[config.mk]
export PLATFORM = ihp-sg13g2
export DESIGN_NAME = conv3x3_pipe
export DESIGN_NICKNAME = d
export VERILOG_FILES = /design/src/rtl/conv3x3_pipe.sv
export SDC_FILE = /design/constraint.sdc
export NUM_CORES = 1
export LEC_CHECK = 0
export BUFFER_PORTS_ARGS = -buffer_cell sg13g2_buf_2
export CAP_MARGIN = 20
export CORE_UTILIZATION = 40
export DETAILED_ROUTE_END_ITERATION = 16
export GPL_ROUTABILITY_DRIVEN = 0
export PLACE_DENSITY = 0.55
export REMOVE_ABC_BUFFERS = 1
export SLEW_MARGIN = 20
export SYNTH_ARGS = -nofsm -noshare
export SYNTH_HDL_FRONTEND = slang
export SYNTH_SLANG_ARGS = --single-unit
[constraint.sdc]
create_clock -name clk -period 3.36 [get_ports clk]
set_clock_uncertainty 0.2 [all_clocks]
set_input_delay 0 -clock clk [delete_from_list [all_inputs] [get_ports clk]]
set_output_delay 0 -clock clk [all_outputs]
set_load 0.05 [all_outputs]
[src/rtl/conv3x3_pipe.sv]
// conv3x3_pipe: pipelined 3x3 convolution with border masking, a runtime-loadable
// signed kernel, arithmetic right shift and saturation to an unsigned pixel.
// Stages: S1 masked products, S2 row sums, S3 total/round/shift/clamp (output regs).
// Optional feature macro: CONV3X3_ROUND_EN adds 2^(shift-1) before the shift
// (round half up); without it the shift truncates toward minus infinity.
module conv3x3_pipe #(
    parameter int DATA_WIDTH  = 8,
    parameter int COEF_WIDTH  = 5,
    parameter int SHIFT_WIDTH = 4
) (
    input  logic                        clk,
    input  logic                        rst,
    input  logic                        in_valid,
    output logic                        in_ready,
    input  logic [9*DATA_WIDTH-1:0]     window,
    input  logic [3:0]                  corner_type,
    input  logic                        coef_wr_en,
    input  logic [3:0]                  coef_wr_addr,
    input  logic signed [COEF_WIDTH-1:0] coef_wr_data,
    input  logic [SHIFT_WIDTH-1:0]      shift_cfg,
    output logic                        out_valid,
    input  logic                        out_ready,
    output logic [DATA_WIDTH-1:0]       data_out,
    output logic                        out_sat
);
    localparam int ACC_WIDTH  = DATA_WIDTH + COEF_WIDTH + 4;
    localparam int PROD_WIDTH = DATA_WIDTH + 1 + COEF_WIDTH;
    localparam int ROW_WIDTH  = PROD_WIDTH + 2;
    localparam logic signed [ACC_WIDTH-1:0] MAX_PIX = ACC_WIDTH'((1 << DATA_WIDTH) - 1);

    // Enabled taps per border case; bit k = tap k (row*3+col)
    function automatic logic [8:0] mask_of(input logic [3:0] corner);
        case (corner)
            4'd0:    mask_of = 9'b000_000_000;
            4'd1:    mask_of = 9'b000_011_011;
            4'd2:    mask_of = 9'b000_110_110;
            4'd3:    mask_of = 9'b011_011_011;
            4'd4:    mask_of = 9'b110_110_110;
            4'd5:    mask_of = 9'b011_011_000;
            4'd6:    mask_of = 9'b110_110_000;
            default: mask_of = 9'b111_111_111;
        endcase
    endfunction

    // Gaussian 1-2-1 kernel restored on reset
    function automatic logic signed [COEF_WIDTH-1:0] default_coef(input int k);
        case (k)
            4:          default_coef = COEF_WIDTH'(4);
            1, 3, 5, 7: default_coef = COEF_WIDTH'(2);
            default:    default_coef = COEF_WIDTH'(1);
        endcase
    endfunction

    logic signed [COEF_WIDTH-1:0] coef [9];
    logic                         adv;
    logic [8:0]                   tap_mask;
    logic signed [PROD_WIDTH-1:0] prod_comb [9];

    logic                         s1_valid;
    logic signed [PROD_WIDTH-1:0] s1_prod [9];
    logic [SHIFT_WIDTH-1:0]       s1_shift;

    logic                         s2_valid;
    logic signed [ROW_WIDTH-1:0]  s2_row [3];
    logic [SHIFT_WIDTH-1:0]       s2_shift;

    logic signed [ACC_WIDTH-1:0]  total;
    logic signed [ACC_WIDTH-1:0]  biased;
    logic signed [ACC_WIDTH-1:0]  shifted;
    logic [DATA_WIDTH-1:0]        pix_next;
    logic                         sat_next;

    // Whole pipe advances together; a held output freezes every stage
    assign adv      = !out_valid || out_ready;
    assign in_ready = adv;

    // Kernel register file; a window accepted on the write edge sees the old value
    always_ff @(posedge clk) begin
        if (rst) begin
            for (int k = 0; k < 9; k++) coef[k] <= default_coef(k);
        end else if (coef_wr_en && coef_wr_addr < 4'd9) begin
            coef[coef_wr_addr] <= coef_wr_data;
        end
    end

    // S1 input: zero-extended pixel times signed coefficient, masked taps forced to 0
    always_comb begin
        tap_mask = mask_of(corner_type);
        for (int k = 0; k < 9; k++) begin
            if (tap_mask[k])
                prod_comb[k] = PROD_WIDTH'($signed({1'b0, window[k*DATA_WIDTH +: DATA_WIDTH]}))
                             * PROD_WIDTH'(coef[k]);
            else
                prod_comb[k] = '0;
        end
    end

    // S3 input: total, optional rounding bias, arithmetic shift, clamp to pixel range
    always_comb begin
        total = ACC_WIDTH'(s2_row[0]) + ACC_WIDTH'(s2_row[1]) + ACC_WIDTH'(s2_row[2]);
`ifdef CONV3X3_ROUND_EN
        if (s2_shift != '0)
            biased = total + (ACC_WIDTH'(1) << (s2_shift - SHIFT_WIDTH'(1)));
        else
            biased = total;
`else
        biased = total;
`endif
        shifted = biased >>> s2_shift;
        if (shifted < 0) begin
            pix_next = '0;
            sat_next = 1'b1;
        end else if (shifted > MAX_PIX) begin
            pix_next = '1;
            sat_next = 1'b1;
        end else begin
            pix_next = shifted[DATA_WIDTH-1:0];
            sat_next = 1'b0;
        end
    end

    // Pipeline registers; reset drops every in-flight window
    always_ff @(posedge clk) begin
        if (rst) begin
            s1_valid  <= 1'b0;
            s2_valid  <= 1'b0;
            out_valid <= 1'b0;
            data_out  <= '0;
            out_sat   <= 1'b0;
        end else if (adv) begin
            s1_valid <= in_valid;
            for (int k = 0; k < 9; k++) s1_prod[k] <= prod_comb[k];
            s1_shift <= shift_cfg;

            s2_valid <= s1_valid;
            for (int r = 0; r < 3; r++)
                s2_row[r] <= ROW_WIDTH'(s1_prod[3*r]) + ROW_WIDTH'(s1_prod[3*r+1])
                           + ROW_WIDTH'(s1_prod[3*r+2]);
            s2_shift <= s1_shift;

            out_valid <= s2_valid;
            data_out  <= pix_next;
            out_sat   <= sat_next;
        end
    end
endmodule

==> metrics.txt, run 1 <==
Final Max Tran Viols=0; cells on worst reg2reg path=17; largest net degree at the start of global routing=9; internal power=7.44 mW; GRT Total Usage=8.54%; fin crit share=93.5%; sequential share of the synthesized area=21.1%; DR WL/cell=22.9 microns; synth-to-layout area growth=3.98%; Root Buffer=buf_16; Net count, final=4762; Startpoint Class=flop; port bufs=104; clock network power share=25.2%; reg2reg start=s1_prod[0][56]$_SDFFCE_PN0P_; Antenna Nets Post-Route=0; peak supply drop=16600 uV; Final Hold Slack=0.0381 ns; max-fanout violation count=0; Initial Util=40.3%; Detail Placement HPWL=87.3 mm; number of global-route vias before repair=27600; Crit path required time=3.31 ns; RSZ-0062 raised after global routing=false; R2R setup slack=0.22 ns; mean area per synthesized cell=11.7 sq um; critical path class=reg2reg; die width=400 microns; NetSw=3.38 mW; #FFs+latches synth=230; Max transition margin=79.2%; buffers plus inverters on the worst setup path=2; Pre-Repair DR Iteration Count=5; fin cells=4670; PwrDens=195 nW/um^2; WL final=107 mm; Tmin final=3.14 ns; DIE AREA=160000 sq um; CTS tree=done; fmax=0.318 GHz; Worst EP arrival=3.09 ns; hold depth=5; Clk pin slew, worst setup/hold paths=0.03 ns; Core ar.=132000 sq um; Sink Count=230; DRT iter0 DRCs=1290; actual slew at the worst max-slew pin=0.522 ns; CP cell instances=nor4_1 > nor4_1 > nand4_1 > and3_1 > a221oi_1 > nand4_1 > and4_2 > a221oi_1 > nand3b_1 > buf_1 > o21ai_1 > nand4_1 > buf_1 > a221oi_1 > or4_1 > a22oi_1 > o21ai_1; hold path startpoint=window[18]; gr ovfl total=0; # DRC=0; r2r endpoint=s2_row[0][31]$_DFFE_PP_; pre-CTS setup slack=0.169 ns; chip height=400 microns; switch share=31.2%; Yosys warning total=3; Cells after Synth=4572; final setup fails=0; maximum clock insertion buffer count=3; Tap Cells=0; Top Ports=105; Comb pwr share=34.2%; Clock Latency Late Sink=0.27 ns; Min-Delay Endpoint=s1_prod[0][30]$_SDFFCE_PN0P_; outcome=complete, no violations; most frequent cells in the layout=738 x nand2_1, 545 x o21ai_1, 463 x xnor2_1; Max Cap Viol=0; part of the power in registers=40.6%; setup slack after layout=0.220 ns; final hold vios=0; initial antenna violation count=0; CP max-delay cell=a221oi_1; worst-path fanout max=8; Via Count=27800; count of different cell masters after synthesis=43; ANT cells=0; cell family with most CP delay=simple AND/OR/NAND/NOR gates; first-pass GRT wire length=169 mm; clock buffer count from CTS=38; Worst Setup End Kind=flop; Vias/cell=5.96; hold crit path type=in2reg; final core occ=41.9%; dpl cells=4571; total power=10.8 mW; commonest non-fill, non-tap cell in the layout=nand2_1; Rows=96; Pleak=4990 nW; fraction of layout cells with a size suffix above 1=3.60%; H-tree depth=3; fillers=8632; Synth Cell Area=53400 sq um; CP peak stage delay=0.29 ns
[cell usage after synthesis]
master,n,share of area [%]
a21o_2,1,0.027
a221oi_1,76,2.1
or3_2,1,0.027
nand2b_1,156,2.7
nand2_2,2,0.041
or3_1,10,0.24
nor2_1,357,4.9
tiehi,1,0.014
and4_1,2,0.054
nor2_2,2,0.041
mux2_2,1,0.037
nand3b_1,14,0.33
buf_1,473,6.4
nand4_1,42,0.86
a21o_1,94,2.2
dfrbpq_1,230,21
buf_8,24,1.1
xnor2_1,463,13
mux4_1,3,0.21
or4_1,6,0.16
and4_2,1,0.031
buf_2,40,0.68
inv_1,161,1.6
and3_1,14,0.33
inv_2,1,0.014
xor2_1,174,4.7
buf_16,6,0.51
inv_4,1,0.020
nor2b_1,66,1.1
mux2_1,69,2.3
nor3_2,1,0.031
a21oi_1,284,4.8
nor4_1,22,0.45
or2_2,2,0.041
o21ai_1,545,9.3
buf_4,16,0.44
nor4_2,2,0.082
nand2_1,738,10
a22oi_1,93,1.9
and2_1,113,1.9
nand3_1,80,1.4
nor3_1,91,1.5
or2_1,94,1.6
[tightest hold or removal path, delay by kind of cell]
kind,cells,cell delay [ns]
buf+inv,2,0.22
simple gates,2,0.16
compound gates,1,0.09
[metal layers]
layer | routed length [microns] | up-vias | part of all wire (%) | track usage, %
Metal3 | 49600 | 384 | 46 | 14.7
Metal1 | - | 15100 | - | -
Metal5 | 19 | - | 0.018 | 0
Metal2 | 55400 | 12400 | 52 | 19.9
Metal4 | 2030 | 4 | 1.9 | 0.0183
[logic make-up (layout without fill, tap and decap cells)]
| logic type | count (synthesis) | after routing | synth area share, % |
|---|---|---|---|
| other cells | 1 | 230 | 0.0136 |
| flops | 230 | 230 | 21.1 |
| buf+inv | 722 | 591 | 10.8 |
| xor+xnor | 637 | 637 | 17.3 |
| compound gates | 1093 | 1093 | 20.3 |
| mux | 73 | 73 | 2.60 |
| simple gates | 1816 | 1816 | 27.8 |
[worst max path at each step]
| stage | startpoint | endpoint | slack [ns] | depth (start not counted) |
|---|---|---|---|---|
| 2_1_floorplan | out_valid$_SDFFE_PP0P_ | s1_prod[0][12]$_SDFFCE_PN0P_ | -1.15 | 8 |
| 3_3_place_gp | s2_row[0][18]$_DFFE_PP_ | data_out[3]$_SDFFE_PP0P_ | 0.26 | 17 |
| 3_5_place_dp | s2_row[0][18]$_DFFE_PP_ | data_out[1]$_SDFFE_PP0P_ | 0.17 | 17 |
| 4_1_cts | s2_row[0][18]$_DFFE_PP_ | data_out[1]$_SDFFE_PP0P_ | 0.15 | 17 |
| 5_1_grt | s2_row[0][18]$_DFFE_PP_ | data_out[1]$_SDFFE_PP0P_ | 0.04 | 17 |
| 6_report | s1_prod[0][56]$_SDFFCE_PN0P_ | s2_row[0][31]$_DFFE_PP_ | 0.22 | 17 |
[area by class of cell]
class	instances	area (sq um)	area share [%]
Multi-Input combinational cell	3619	36300	65.5
Clock inverter	1	7.26	0.0131
Clock buffer	41	1860	3.35
Timing Repair Buffer	386	3460	6.24
Inverter	163	894	1.61
Sequential cell	230	11300	20.3
Tie cell	230	1670	3.01
[power by group through the flow]
| stage | clock (mW) | sequential, mW | combinational [mW] |
|---|---|---|---|
| 2_1_floorplan | 0 | 4.43 | 2.68 |
| 3_3_place_gp | 0 | 4.42 | 3.64 |
| 3_5_place_dp | 0 | 4.43 | 3.63 |
| 4_1_cts | 2.77 | 4.40 | 3.68 |
| 5_1_grt | 2.88 | 4.44 | 4.15 |
| 6_report | 2.73 | 4.40 | 3.70 |
[stage by stage]
stage	instance area [sq um]	setup TNS, ns
floorplan	50200	-95.13
global placement	52700	0
detailed placement	52700	0
CTS	55400	0
global route	55500	0
finish	55500	0
[flip-flops by register name, indices dropped and copies added, names as in the netlist]
register	cells
coef	45
s1_prod	117
s2_valid	1
s2_row	48
s1_shift	4
s1_valid	1
out_valid	1
out_sat	1
data_out	8
s2_shift	4
[what timing repair did]
item / in CTS / in global routing
gates resized for setup: 0 / 1
hold endpoints to repair: 61 / 0
hold buffers: 50 / 0
setup buffers: 0 / 7
setup endpoints to repair: 0 / 13
Note: power is estimated with default switching activity, not from simulation.
==> run 2: changes to the inputs <==
HOLD_SLACK_MARGIN = 0.12   (was unset)
REMOVE_ABC_BUFFERS = unset   (was 1)
==> run 2 against run 1 <==
Net effect:
- final cell count up 1.6%
- critical path type unchanged
- first-iteration DRC count is 2.2% lower
- clock power is essentially flat
- global-route usage up 0.23 points
- total power increased by 0.88%
- sequential power about the same
- maximum frequency down 0.75%
- critical endpoint is now s2_row[0][30]$_DFFE_PP_
- cell area rose by 2.1%
- critical path depth is the same
- worst hold slack improved by 0.074 ns
- sequential share of layout area shrank 0.42 points
==> metrics.txt, run 2 (synthesis results as in run 1) <==
commonest non-fill, non-tap cell in the layout=nand2_1 (unchanged); Startpoint Class=flop (unchanged); outcome=complete, no violations (unchanged); Initial Util=40.3% (unchanged); number of global-route vias before repair=28100 (was 27600); part of the power in registers=40.4% (was 40.6%); Metal4 WL=1.90 mm (was 2.03 mm); Clk pin slew, worst setup/hold paths=0.03 ns (about the same); Comb pwr share=34.9% (was 34.2%); H-tree depth=3 (unchanged); Worst Setup End Kind=flop (unchanged); WL final=110 mm (was 107 mm); Final Hold Slack=0.112 ns (was 0.0381 ns); chip height=400 microns (unchanged); Crit path required time=3.31 ns (about the same); Top Ports=105 (unchanged); Largest register FFs=117 (unchanged); clock buffer count from CTS=38 (unchanged); most frequent cells in the layout=737 x nand2_1, 545 x o21ai_1, 463 x xnor2_1 (was 738 x nand2_1, 545 x o21ai_1, 463 x xnor2_1); initial antenna violation count=2 (was 0); hold crit path type=reg2reg (was in2reg); Core ar.=132000 sq um (unchanged); PwrDens=193 nW/um^2 (was 195 nW/um^2); Vias/cell=5.93 (was 5.96); DR WL/cell=23.2 microns (was 22.9 microns); internal power=7.50 mW (was 7.44 mW); Biggest register=s1_prod (unchanged); actual slew at the worst max-slew pin=0.714 ns (was 0.522 ns); Pleak=4920 nW (was 4990 nW); DIE AREA=160000 sq um (unchanged); cell family with most CP delay=simple AND/OR/NAND/NOR gates (unchanged); GRT Total Usage=8.77% (was 8.54%); DR WL Metal3=50.8 mm (was 49.6 mm); post-route cell area=56700 sq um (was 55500 sq um); highest routed layer=Metal5 (unchanged); maximum clock insertion buffer count=3 (unchanged); Clock Latency Late Sink=0.27 ns (about the same); Net count, final=4836 (was 4762); Rows=96 (unchanged); fraction of layout cells with a size suffix above 1=3.60% (about the same); CP max-delay cell=dfrbpq_1 (was a221oi_1); worst-path fanout max=8 (unchanged); clock network power share=24.7% (was 25.2%); # DRC=0 (unchanged); port bufs=104 (unchanged); die width=400 microns (unchanged); final setup fails=0 (unchanged); NetSw=3.41 mW (was 3.38 mW); first-pass GRT wire length=174 mm (was 169 mm); critical path class=reg2reg (unchanged); fin crit share=94.2% (was 93.5%); Detail Placement HPWL=88.9 mm (was 87.3 mm); switch share=31.2% (about the same); Root Buffer=buf_16 (unchanged); CP cell instances=nor4_1 > nor4_1 > nand4_1 > and2_1 > a221oi_1 > nand4_1 > and4_2 > a221oi_1 > nand3b_1 > buf_2 > o21ai_1 > nand4_1 > buf_1 > a221oi_1 > or4_1 > a22oi_1 > o21ai_1 (was nor4_1 > nor4_1 > nand4_1 > and3_1 > a221oi_1 > nand4_1 > and4_2 > a221oi_1 > nand3b_1 > buf_1 > o21ai_1 > nand4_1 > buf_1 > a221oi_1 > or4_1 > a22oi_1 > o21ai_1); ANT cells=0 (unchanged); Final Max Tran Viols=0 (unchanged); Cell Area, Placed=52700 sq um (about the same); Sink Count=230 (unchanged); DRT iter0 DRCs=1261 (was 1290); max-fanout violation count=0 (unchanged); Via Count=28200 (was 27800); fmax=0.316 GHz (was 0.318 GHz); CTS tree=done (unchanged); Worst EP arrival=3.11 ns (was 3.09 ns); Antenna Nets Post-Route=0 (unchanged); Tap Cells=0 (unchanged); wl on Metal2=57.5 mm (was 55.4 mm); CP peak stage delay=0.26 ns (was 0.29 ns); Max Cap Viol=0 (unchanged); gr ovfl total=0 (unchanged); Tmin final=3.16 ns (was 3.14 ns); synth-to-layout area growth=6.18% (was 3.98%); Pre-Repair DR Iteration Count=5 (unchanged); biggest regs=s1_prod x117, s2_row x48, coef x45 (unchanged); final hold vios=0 (unchanged); Max transition margin=71.5% (was 79.2%); peak supply drop=11200 uV (was 16600 uV); largest net degree at the start of global routing=9 (unchanged); buffers plus inverters on the worst setup path=2 (unchanged)
-- run 2: tightest hold or removal path, stage by stage (launching register included) --
cell and delay [ns]:
dfrbpq_1 0.19, nand2_1 0.04, o21ai_1 0.04
-- run 2: per-stage QoR --
stage | setup WS (ns) | utilization [%] | std cells | TNS [ns] | power, mW
2_1_floorplan | 0.359 | - | 4801 | 0 | 7.50
3_3_place_gp | 0.171 | 39.8 | 4571 | 0 | 8.09
3_5_place_dp | 0.163 | 39.8 | 4571 | 0 | 8.09
4_1_cts | 0.147 | 42.7 | 4732 | 0 | 10.9
5_1_grt | -0.0472 | 42.8 | 4744 | -0.0567 | 11.5
6_report | 0.196 | 42.8 | 4744 | 0 | 10.9
-- run 2: per-layer routing --
metal / vias up / global-route usage, %
Metal1: 15200 / -
Metal2: 12600 / 20.5
Metal3: 314 / 15.0
Metal4: 6 / 0.00784
Metal5: - / 0.0213
-- run 2: power by group through the flow --
stage	clock (mW)	combinational [mW]	sequential, mW
6_report	2.70	3.81	4.41
5_1_grt	2.84	4.23	4.45
4_1_cts	2.73	3.77	4.41
3_5_place_dp	0	3.65	4.44
3_3_place_gp	0	3.65	4.44
2_1_floorplan	0	3.21	4.29
-- run 2: timing repair --
action                     in CTS  in global routing
setup buffers                   0                 12
hold endpoints to repair      137                  0
gates resized for setup         0                  4
setup endpoints to repair       0                 13
hold buffers                  119                  0
-- run 2: worst paths after layout --
check,cells past startpoint,start,slack [ns],to
hold / removal,2,s1_prod[0][46]$_SDFFCE_PN0P_,0.11,s1_prod[0][46]$_SDFFCE_PN0P_
setup reg to reg,17,s1_prod[0][56]$_SDFFCE_PN0P_,0.20,s2_row[0][30]$_DFFE_PP_
hold reg to reg,2,s1_prod[0][46]$_SDFFCE_PN0P_,0.11,s1_prod[0][46]$_SDFFCE_PN0P_
setup / recovery,17,s1_prod[0][56]$_SDFFCE_PN0P_,0.20,s2_row[0][30]$_DFFE_PP_
-- run 2: layout make-up --
type                       instances  area, sq um
clock inverter                     1         7.26
timing repair buffer             460         4620
clock buffer                      41         1860
sequential                       230        11300
tie                              230         1670
multi-input combinational       3619        36300
fill                            8643        75700
inverter                         163          894
==> run 3: changes to the inputs <==
PLACE_DENSITY = 0.58   (was 0.55)
TNS_END_PERCENT = 20   (was unset)
==> run 3 against run 2 <==
Net effect:
- wire length decreased by 1.4%
- worst hold slack barely moved
- first-iteration DRC count is 1.7% higher
- largest cell class unchanged
==> metrics.txt, run 3 (synthesis results as in run 1) <==
outcome=complete, no violations (unchanged); CTS tree=done (unchanged); Tap Cells=0 (unchanged); maximum clock insertion buffer count=3 (unchanged); internal power=7.52 mW (was 7.50 mW); initial antenna violation count=0 (was 2); Root Buffer=buf_16 (unchanged); fraction of layout cells with a size suffix above 1=3.70% (was 3.60%); fin cells=4753 (was 4744); fmax=0.313 GHz (was 0.316 GHz); final setup fails=0 (unchanged); Worst Setup End Kind=flop (unchanged); Pre-Repair DR Iteration Count=5 (unchanged); Max Cap Viol=0 (unchanged); port bufs=104 (unchanged); most frequent cells in the layout=736 x nand2_1, 545 x o21ai_1, 463 x xnor2_1 (was 737 x nand2_1, 545 x o21ai_1, 463 x xnor2_1); final hold vios=0 (unchanged); RSZ-0062 raised after global routing=true; post-route cell area=56800 sq um (was 56700 sq um); commonest non-fill, non-tap cell in the layout=nand2_1 (unchanged); final core occ=42.9% (was 42.8%); Detail Placement HPWL=88.2 mm (was 88.9 mm); Vias/cell=5.94 (was 5.93); DIE AREA=160000 sq um (unchanged); max-fanout violation count=0 (unchanged); WL final=109 mm (was 110 mm); number of global-route vias before repair=28000 (was 28100); DR WL/cell=22.9 microns (was 23.2 microns); ANT cells=0 (unchanged); setup slack after layout=0.161 ns (was 0.196 ns); area of the multi-input gates=36300 sq um (about the same); fillers=8505 (was 8643); Final Max Tran Viols=0 (unchanged); biggest regs=s1_prod x117, s2_row x48, coef x45 (unchanged); Sink Count=230 (unchanged); Crit path required time=3.31 ns (about the same); peak supply drop=13700 uV (was 11200 uV); critical path class=reg2reg (unchanged); worst-path fanout max=7 (was 8); Rows=96 (unchanged); R2R setup slack=0.16 ns (was 0.20 ns); Final Hold Slack=0.113 ns (was 0.112 ns); PwrDens=192 nW/um^2 (was 193 nW/um^2); NetSw=3.40 mW (was 3.41 mW); hold crit path type=reg2reg (unchanged); register area=11300 sq um (unchanged); Max transition margin=74.7% (was 71.5%); Startpoint Class=flop (unchanged); synth-to-layout area growth=6.51% (was 6.18%); actual slew at the worst max-slew pin=0.635 ns (was 0.714 ns); Via Count=28200 (about the same); Comb pwr share=34.8% (was 34.9%); Metal4 WL=2.49 mm (was 1.90 mm); Clk pin slew, worst setup/hold paths=0.03 ns (about the same); pre-CTS setup slack=0.121 ns (was 0.163 ns); Post-Route Setup TNS=0 ns (unchanged); H-tree depth=3 (unchanged); part of the power in registers=40.3% (was 40.4%); Top Ports=105 (unchanged); clock network power share=24.9% (was 24.7%); total power=10.9 mW (about the same); fin crit share=95.2% (was 94.2%); first-pass GRT wire length=173 mm (was 174 mm); Cell Area, Placed=52700 sq um (about the same); dpl cells=4570 (was 4571); DRT iter0 DRCs=1283 (was 1261); largest net degree at the start of global routing=9 (unchanged); Pleak=4950 nW (was 4920 nW); chip height=400 microns (unchanged); Core ar.=132000 sq um (unchanged); Largest register FFs=117 (unchanged); Worst EP arrival=3.15 ns (was 3.11 ns); clock buffer count from CTS=38 (unchanged); Initial Util=40.3% (unchanged); Tmin final=3.20 ns (was 3.16 ns); die width=400 microns (unchanged); Biggest register=s1_prod (unchanged); Clock Latency Late Sink=0.28 ns (was 0.27 ns); wl on Metal2=55.6 mm (was 57.5 mm); Net count, final=4845 (was 4836); switch share=31.1% (was 31.2%); Antenna Nets Post-Route=0 (unchanged); GRT Total Usage=8.71% (was 8.77%); # DRC=0 (unchanged); gr ovfl total=0 (unchanged); DR WL Metal3=50.6 mm (was 50.8 mm)
==> run 3: changes by cell type in the layout (fill, tap and decap cells not counted), sizes merged <==
cell / previous run / this run
buf: 382 / 381
dlygate4sd3: 119 / 129
==> run 3: critical path, cell delays in order (launching register included) <==
cell and delay, ns:
dfrbpq_1 0.20, buf_1 0.13, nor4_1 0.20, nor4_2 0.09
nand4_1 0.08, and3_1 0.15, a221oi_1 0.09, buf_2 0.11
nand3_1 0.06, nand4_1 0.19, a22oi_1 0.15, nand3b_1 0.16
a221oi_1 0.25, nand4_1 0.16, buf_2 0.14, a221oi_1 0.25
mux2_2 0.24, nor4_2 0.14, a21o_1 0.10
==> run 3: repair_timing <==
action                                  4_1_cts  5_1_grt
setup buffers                                 0       12
endpoints found under the setup margin        0       16
resized for setup                             0        8
hold buffers                                129        0
endpoints found under the hold margin       136        0
==> run 3: worst paths after layout <==
path / from / to / cells after the start
worst max-delay path: s1_prod[0][71]$_SDFFCE_PN0P_ / s2_row[0][29]$_DFFE_PP_ / 18
worst max register to register: s1_prod[0][71]$_SDFFCE_PN0P_ / s2_row[0][29]$_DFFE_PP_ / 18
worst min-delay path: s1_prod[0][54]$_SDFFCE_PN0P_ / s1_prod[0][54]$_SDFFCE_PN0P_ / 2
worst min register to register: s1_prod[0][54]$_SDFFCE_PN0P_ / s1_prod[0][54]$_SDFFCE_PN0P_ / 2
==> run 3: layout make-up <==
cell class | count | area share (%)
clock inverter | 1 | 0.0128
clock buffer | 41 | 3.27
timing repair buffer | 469 | 8.42
inverter | 163 | 1.57
sequential | 230 | 19.8
multi-input combinational | 3619 | 64.0
tie | 230 | 2.94
==> run 3: metal layers <==
metal	up-vias	global-route usage (%)	share of wire, %
Metal1	15200	-	-
Metal3	393	14.9	47
Metal4	6	0	2.3
Metal2	12600	20.3	51
Metal5	-	0	0.021
==> run 3: power groups by stage <==
stage	sequential [mW]	combinational, mW	clock, mW
final	4.40	3.80	2.72
after global routing	4.44	4.24	2.86
after CTS	4.40	3.76	2.76
after detailed placement	4.44	3.62	0
after global placement	4.43	3.60	0
after floorplan	4.29	3.21	0
